===== src/rtl/reorder_buffer.sv =====
// reorder_buffer: 16-entry circular in-order commit buffer.
//
// Dispatch allocates one entry per accepted issue. The tag the entry receives
// is rob_reorder, which always equals the tail pointer. The ALU and LSB
// broadcast results by tag. Entries retire strictly in program order, at most
// one per cycle. A retiring branch that was mispredicted raises flush_flag,
// which empties the buffer.
//
// Optional feature (macro ROB_BYPASS_EN):
//   defined   - the operand queries also forward a same-cycle ALU/LSB
//               broadcast (the ALU wins when both carry the same tag).
//   undefined - the queries see stored state only.
//
// Ports:
//   clk, rst            clock (rising edge), synchronous active-high reset
//   rdy                 global enable; when low, all state holds
//   issue_flag/rd/type  dispatch request (type 0 reg-write, 1 branch, 2 store)
//   rob_full            no free entry
//   rob_reorder         tag that the next accepted issue will receive
//   q1_/q2_tag          operand tags queried by dispatch
//   q1_/q2_ready, _val  queried entry is busy and ready, plus its value
//   alu_ans_*           ALU broadcast: tag, value, mispredict flag, target
//   lsb_*               LSB broadcast: tag, value
//   commit_*            one-cycle retire pulse with rd/value/tag
//   store_commit        the retired entry is a store
//   flush_flag/pc       one-cycle mispredict flush and its redirect PC
//
// Handshake semantics: every *_flag input is a single-cycle valid. It is
// consumed at the rising edge where it is high and rdy is high. There is no
// back-pressure, except that an issue is dropped while rob_full is high (as
// sampled before that edge) or while a flush retires at that edge. The
// commit_flag, store_commit and flush_flag outputs are registered pulses that
// are high for exactly one cycle per event.

module reorder_buffer #(
    parameter int ROB_SIZE = 16,
    parameter int TAG_W    = 4
) (
    input  logic             clk,
    input  logic             rst,
    input  logic             rdy,
    input  logic             issue_flag,
    input  logic [4:0]       issue_rd,
    input  logic [1:0]       issue_type,
    output logic             rob_full,
    output logic [TAG_W-1:0] rob_reorder,
    input  logic [TAG_W-1:0] q1_tag,
    input  logic [TAG_W-1:0] q2_tag,
    output logic             q1_ready,
    output logic             q2_ready,
    output logic [31:0]      q1_val,
    output logic [31:0]      q2_val,
    input  logic             alu_ans_flag,
    input  logic [TAG_W-1:0] alu_ans_reorder,
    input  logic [31:0]      alu_ans,
    input  logic             alu_mispred,
    input  logic [31:0]      alu_target,
    input  logic             lsb_flag,
    input  logic [TAG_W-1:0] lsb_reorder,
    input  logic [31:0]      lsb_val,
    output logic             commit_flag,
    output logic [4:0]       commit_rd,
    output logic [31:0]      commit_val,
    output logic [TAG_W-1:0] commit_reorder,
    output logic             store_commit,
    output logic             flush_flag,
    output logic [31:0]      flush_pc
);

    localparam logic [1:0]     TYPE_BRANCH = 2'd1;
    localparam logic [1:0]     TYPE_STORE  = 2'd2;
    localparam logic [TAG_W:0] FULL_COUNT  = (TAG_W+1)'(ROB_SIZE);

    // Per-entry state.
    logic [ROB_SIZE-1:0] busy;
    logic [ROB_SIZE-1:0] ready;
    logic [ROB_SIZE-1:0] mispred;
    logic [1:0]          typ    [ROB_SIZE];
    logic [4:0]          rd_q   [ROB_SIZE];
    logic [31:0]         value  [ROB_SIZE];
    logic [31:0]         target [ROB_SIZE];

    logic [TAG_W-1:0] head;
    logic [TAG_W-1:0] tail;
    logic [TAG_W:0]   count;

    logic commit_now;
    logic flush_now;
    logic issue_ok;

    assign rob_full    = (count == FULL_COUNT);
    assign rob_reorder = tail;

    // Every retire decision is made from the state before the edge. This is
    // why a full buffer that commits in some cycle still rejects an issue in
    // that same cycle.
    assign commit_now = busy[head] & ready[head];
    assign flush_now  = commit_now & mispred[head];
    assign issue_ok   = issue_flag & ~rob_full & ~flush_now;

    // Operand queries.
`ifdef ROB_BYPASS_EN
    logic q1_alu_hit, q1_lsb_hit, q2_alu_hit, q2_lsb_hit;

    assign q1_alu_hit = alu_ans_flag && (alu_ans_reorder == q1_tag);
    assign q1_lsb_hit = lsb_flag && (lsb_reorder == q1_tag);
    assign q2_alu_hit = alu_ans_flag && (alu_ans_reorder == q2_tag);
    assign q2_lsb_hit = lsb_flag && (lsb_reorder == q2_tag);

    assign q1_ready = busy[q1_tag] & (ready[q1_tag] | q1_alu_hit | q1_lsb_hit);
    assign q2_ready = busy[q2_tag] & (ready[q2_tag] | q2_alu_hit | q2_lsb_hit);
    assign q1_val   = q1_alu_hit ? alu_ans : (q1_lsb_hit ? lsb_val : value[q1_tag]);
    assign q2_val   = q2_alu_hit ? alu_ans : (q2_lsb_hit ? lsb_val : value[q2_tag]);
`else
    assign q1_ready = busy[q1_tag] & ready[q1_tag];
    assign q2_ready = busy[q2_tag] & ready[q2_tag];
    assign q1_val   = value[q1_tag];
    assign q2_val   = value[q2_tag];
`endif

    always_ff @(posedge clk) begin
        if (rst) begin
            busy           <= '0;
            ready          <= '0;
            mispred        <= '0;
            head           <= '0;
            tail           <= '0;
            count          <= '0;
            commit_flag    <= 1'b0;
            commit_rd      <= '0;
            commit_val     <= '0;
            commit_reorder <= '0;
            store_commit   <= 1'b0;
            flush_flag     <= 1'b0;
            flush_pc       <= '0;
        end else if (!rdy) begin
            commit_flag  <= 1'b0;
            store_commit <= 1'b0;
            flush_flag   <= 1'b0;
        end else begin
            commit_flag  <= commit_now;
            store_commit <= commit_now && (typ[head] == TYPE_STORE);
            flush_flag   <= flush_now;
            if (commit_now) begin
                commit_rd      <= (typ[head] == TYPE_BRANCH || typ[head] == TYPE_STORE)
                                  ? 5'd0 : rd_q[head];
                commit_val     <= value[head];
                commit_reorder <= head;
            end
            if (flush_now) begin
                flush_pc <= target[head];
            end

            // Writeback. The LSB write comes first so that the ALU write
            // overrides it when both buses carry the same tag. Only busy
            // entries accept a result. An entry allocated at this edge was
            // free before the edge, so a broadcast to it is dropped.
            if (lsb_flag && busy[lsb_reorder]) begin
                ready[lsb_reorder] <= 1'b1;
                value[lsb_reorder] <= lsb_val;
            end
            if (alu_ans_flag && busy[alu_ans_reorder]) begin
                ready[alu_ans_reorder]   <= 1'b1;
                value[alu_ans_reorder]   <= alu_ans;
                mispred[alu_ans_reorder] <= alu_mispred;
                target[alu_ans_reorder]  <= alu_target;
            end

            if (flush_now) begin
                busy    <= '0;
                ready   <= '0;
                mispred <= '0;
                head    <= '0;
                tail    <= '0;
                count   <= '0;
            end else begin
                if (commit_now) begin
                    busy[head] <= 1'b0;
                    head       <= head + TAG_W'(1);
                end
                if (issue_ok) begin
                    busy[tail]    <= 1'b1;
                    // A store has nothing to wait for and can retire at once.
                    ready[tail]   <= (issue_type == TYPE_STORE);
                    mispred[tail] <= 1'b0;
                    typ[tail]     <= issue_type;
                    rd_q[tail]    <= issue_rd;
                    tail          <= tail + TAG_W'(1);
                end
                count <= count + (TAG_W+1)'(issue_ok) - (TAG_W+1)'(commit_now);
            end
        end
    end

endmodule

===== config.mk =====
export PLATFORM = asap7
export DESIGN_NAME = reorder_buffer
export DESIGN_NICKNAME = d
export VERILOG_FILES = /design/src/rtl/reorder_buffer.sv
export SDC_FILE = /design/constraint.sdc
export NUM_CORES = 2
export LEC_CHECK = 0
export BUFFER_PORTS_ARGS = -buffer_cell BUFx2_ASAP7_75t_R
export CAP_MARGIN = 20
export CORE_ASPECT_RATIO = 1.4
export CORE_MARGIN = 1
export CORE_UTILIZATION = 57
export CORNER = TC
export DETAILED_ROUTE_END_ITERATION = 10
export PLACE_DENSITY_LB_ADDON = 0.15
export SETUP_SLACK_MARGIN = 5.0
export SLEW_MARGIN = 0
export SYNTH_ARGS = -nofsm -noshare
export SYNTH_HDL_FRONTEND = slang
export SYNTH_SLANG_ARGS = --single-unit
export TNS_END_PERCENT = 50

===== constraint.sdc =====
# times in ps, capacitances in fF
create_clock -name clk -period 410 [get_ports clk]
set_input_delay 82 -clock clk [delete_from_list [all_inputs] [get_ports clk]]
set_output_delay 82 -clock clk [all_outputs]
set_load 0.5 [all_outputs]

==> results_dict.tcl <==
set metrics [dict create \
    num_vias 96000 \
    timing.max_cap.violations 0 \
    cp_max_fo 149 \
    power-per-cell-area_mw_per_mm2 8350 \
    failed_checks "negative setup slack" \
    synth-xor-area-share 0.000293 \
    antenna-diode-count 0 \
    clock_tree_from_tritoncts "done" \
    cts.clk_slew.worst_paths_ps 19 \
    fmaxAchievable_mhz 2070 \
    reg2regPathDepth 10 \
    routed_wire_length_per_instance_um 3.84 \
    first_pass_grt_wire_length_um 50900 \
    layout.area.seq_um2 373 \
    timing.hold.worst.class "primary input to flip-flop" \
    multi_input_comb_area_um2 623 \
    min_from "alu_mispred" \
    die_outline_area_mm2 0.00211 \
    crit_type "flip-flop to flip-flop" \
    core_area_mm2 0.00191 \
    synth_top_cell_area_share 0.340 \
    globalRouteOverflowTotal 0 \
    grt_max_degree 150 \
    critPathLaunchType "flip-flop" \
    post_synth_num_cell_types 47 \
    worst_setup_path_startpoint "head[1]" \
    holdPathStages 4 \
    drt_first_iter_violations 3562 \
    most_instantiated_flip_flop_cell_in_the_synthesis_netlist "DFFHQNx1_ASAP7_75t_R" \
    cts_hold_repair.buffers 0 \
    avgViaCountPerCell 9.63 \
    postSynth.asyncResetShare 0 \
    htreeDepth 3 \
    p_total_mw 10.3 \
    crit-reg2reg-launch "head[1]" \
    die_height_um 53.9 \
    post_detailed_route_count_of_antenna_violating_nets 0 \
    synthesis.area_per_instance_um2 0.120 \
    dpl.hpwl_um 23700 \
    worst_hold_slack_ps 26.7 \
    floorplan.die.width_um 39.1 \
    fillerInstances 9839 \
    grt_setup_unrepaired "yes" \
    ys_ff_latch 1277 \
    grt_use_total 0.199 \
    synth-compound-area-share 0.338 \
    floorplan.initialDensity 0.575 \
    synth.largest_area_cell "DFFHQNx1_ASAP7_75t_R" \
    setup-violations-final 643 \
    finalClockSkew_ps 12.4 \
    setup_tns_ps -9579 \
    flow.area_growth_from_synthesis_pct 12.3 \
    synth-simple-area-share 0.224 \
    post_layout_net_count 9574 \
    worst_ep_required_time_ps 501 \
    worst_ep_arrival_time_ps 574 \
    run_status "finished, violations left" \
    preCtsSetupSlack_ps -45.9 \
    timing.critical_path.max_delay_family "compound AO/OA/AOI/OAI gates" \
    portBuffers 272 \
    post_synth_inst_count 9148 \
    insertion_delay_ps 99 \
    slew_headroom 0.0359 \
    regToRegEndpoint "flush_pc[6]" \
    root_buffer "BUFx16f_ASAP7_75t_R" \
    core.rowCount 191 \
    period_needed_ps 483 \
    critical_path_depth 10 \
    syn_nets 9275 \
    cts_sinks 1277 \
    post_detailed_route_drc_marker_count 0 \
    timing.final.ws_setup_ps -73.5 \
    fraction_of_layout_instances_using_a_drive_strength_above_1 0.340 \
    tightest_slew_ps 309 \
    weighted_congestion_at_the_end_of_routability_driven_global_placement 0.651 \
    final-max-slew-violation-count 0 \
    netlist_area_before_placement_mm2 0.00110 \
    io-pin-count 273 \
    vdd_drop_max_mv 6.44 \
    hold_path_end "mispred[1]" \
    synth-seq-area-share 0.340 \
    rrSetupSlack_ps -73 \
    drt_wl_total_um 38300 \
    drt_first_pass_iters 7 \
    final.period_utilization 1.18 \
    final-hold-violation-count 0 \
    path_buf_inv 5 \
    cts_made_buffers 68 \
    synthTopCellsByArea "DFFHQNx1_ASAP7_75t_R (34%), OA211x2_ASAP7_75t_R (12%), AO21x1_ASAP7_75t_R (10%), NAND2x1_ASAP7_75t_R (8.1%), NOR2x1_ASAP7_75t_R (8.1%)" \
    timing.critical_path.cells "BUFx6f > BUFx6f > BUFx12f > BUFx3 > BUFx12f > OA211x2 > OR3x1 > OA211x2 > OR3x1 > AND3x1" \
    synth-warning-count 1 \
    area_share_of_fa_ha_maj_cells_after_synthesis 0.000186 \
    timing.critical_path.slowest_cell_delay_ps 81 \
    largest_family_of_logic_cells_by_synthesized_area "compound AO/OA/AOI/OAI gates" \
    critical_path.endpoint_type "flip-flop" \
    worst_path_max_delay_cell "OA211x2_ASAP7_75t_R" \
    p_leak_nw 1320 \
    via_count_of_the_first_global_routing_pass 80000 \
    cts-root-to-sink-buffers 3 \
]
-- tightest hold or removal path, delay by kind of cell --
kind / cells / cell delay, ps
AND/OR/NAND/NOR: 1 / 17
buffers and inverters: 2 / 28
AO/OA/AOI/OAI: 1 / 10
-- power by group --
part           switching, mW  internal [mW]
combinational          0.950           1.24
sequential             0.405           4.37
clock                   1.38           1.94
total                   2.73           7.55
-- kinds of logic after synthesis --
logic type,after synthesis
AO/OA/AOI/OAI,3343
AND/OR/NAND/NOR,2777
buffers and inverters,1748
flip-flops,1277
XOR/XNOR,2
adder cells (fa/ha/maj),1
-- cell usage after synthesis (all sizes together) (3+ instances only) --
cell and n:
AND2 75, AND3 143, AND4 20, AO21 1257
AO22 4, AO221 195, AO222 96, AO32 88
AOI21 15, AOI22 66, BUF 978, DFFHQN 1277
INV 770, NAND2 1021, NAND3 7, NOR2 1010
OA21 249, OA211 1090, OA22 96, OA33 3
OAI21 76, OAI22 103, OR2 49, OR3 421
OR4 22, OR5 5
-- worst max path at each step --
stage and endpoint:
6_report flush_pc[6], 5_1_grt count[2], 4_1_cts q2_ready, 3_5_place_dp value[5][14], 3_3_place_gp count[2], 2_1_floorplan count[4]
-- stage by stage --
stage | std cells | util | area (µm²)
after floorplan | 9148 | - | 1100
after global placement | 9569 | 0.595 | 1130
after detailed placement | 9569 | 0.595 | 1130
after CTS | 9836 | 0.629 | 1200
after global routing | 9973 | 0.646 | 1230
final | 9973 | 0.646 | 1230
-- sequential cells by signal, summed over array words and instances (netlist names), named ones only --
signal,count
busy,16
commit_flag,1
commit_rd,5
commit_reorder,4
commit_val,32
count,5
flush_flag,1
flush_pc,32
head,4
mispred,16
rd_q,80
ready,16
rob_reorder,4
store_commit,1
target,512
typ,32
value,512
-- cells in the final DEF, fill, tap and decap left out, types with 96 or more instances in the layout --
cell / instances
OA211x2_ASAP7_75t_R: 1090
OAI22x1_ASAP7_75t_R: 103
OR3x1_ASAP7_75t_R: 420
AO21x1_ASAP7_75t_R: 1232
OA21x2_ASAP7_75t_R: 249
AO222x2_ASAP7_75t_R: 96
NOR2x1_ASAP7_75t_R: 982
NAND2x1_ASAP7_75t_R: 976
AND3x1_ASAP7_75t_R: 124
DFFHQNx1_ASAP7_75t_R: 1270
BUFx12f_ASAP7_75t_R: 103
OA22x2_ASAP7_75t_R: 96
BUFx3_ASAP7_75t_R: 480
BUFx2_ASAP7_75t_R: 221
INVx1_ASAP7_75t_R: 755
BUFx6f_ASAP7_75t_R: 330
AO221x1_ASAP7_75t_R: 135
-- what timing repair did --
action,in CTS,in global routing
gates resized for setup,303,317
pin swaps,291,200
gates cloned,40,64
endpoints found under the setup margin,492,906
setup buffers,110,85
-- cell type report --
class | count | share of cell area
well taps | 478 | 0.0113
flip-flops and latches | 1277 | 0.302
repair buffers | 1206 | 0.122
multi-input cells | 6124 | 0.506
clock inverters | 12 | 0.00150
clock buffers | 106 | 0.0289
inverters | 770 | 0.0279
-- per-layer routing --
layer  vias up  part of all wire  track usage  wire, µm
M4        1722              0.16       0.0425      5950
M6          22           0.00073    0.0000587        28
M3       10200              0.51        0.441     19400
M1       32600                 -            -         -
M7           -            0.0017      0.00324        64
M5          61             0.066       0.0713      2530
M2       51500              0.27        0.407     10300
Note: power is estimated with default switching activity, not from simulation.
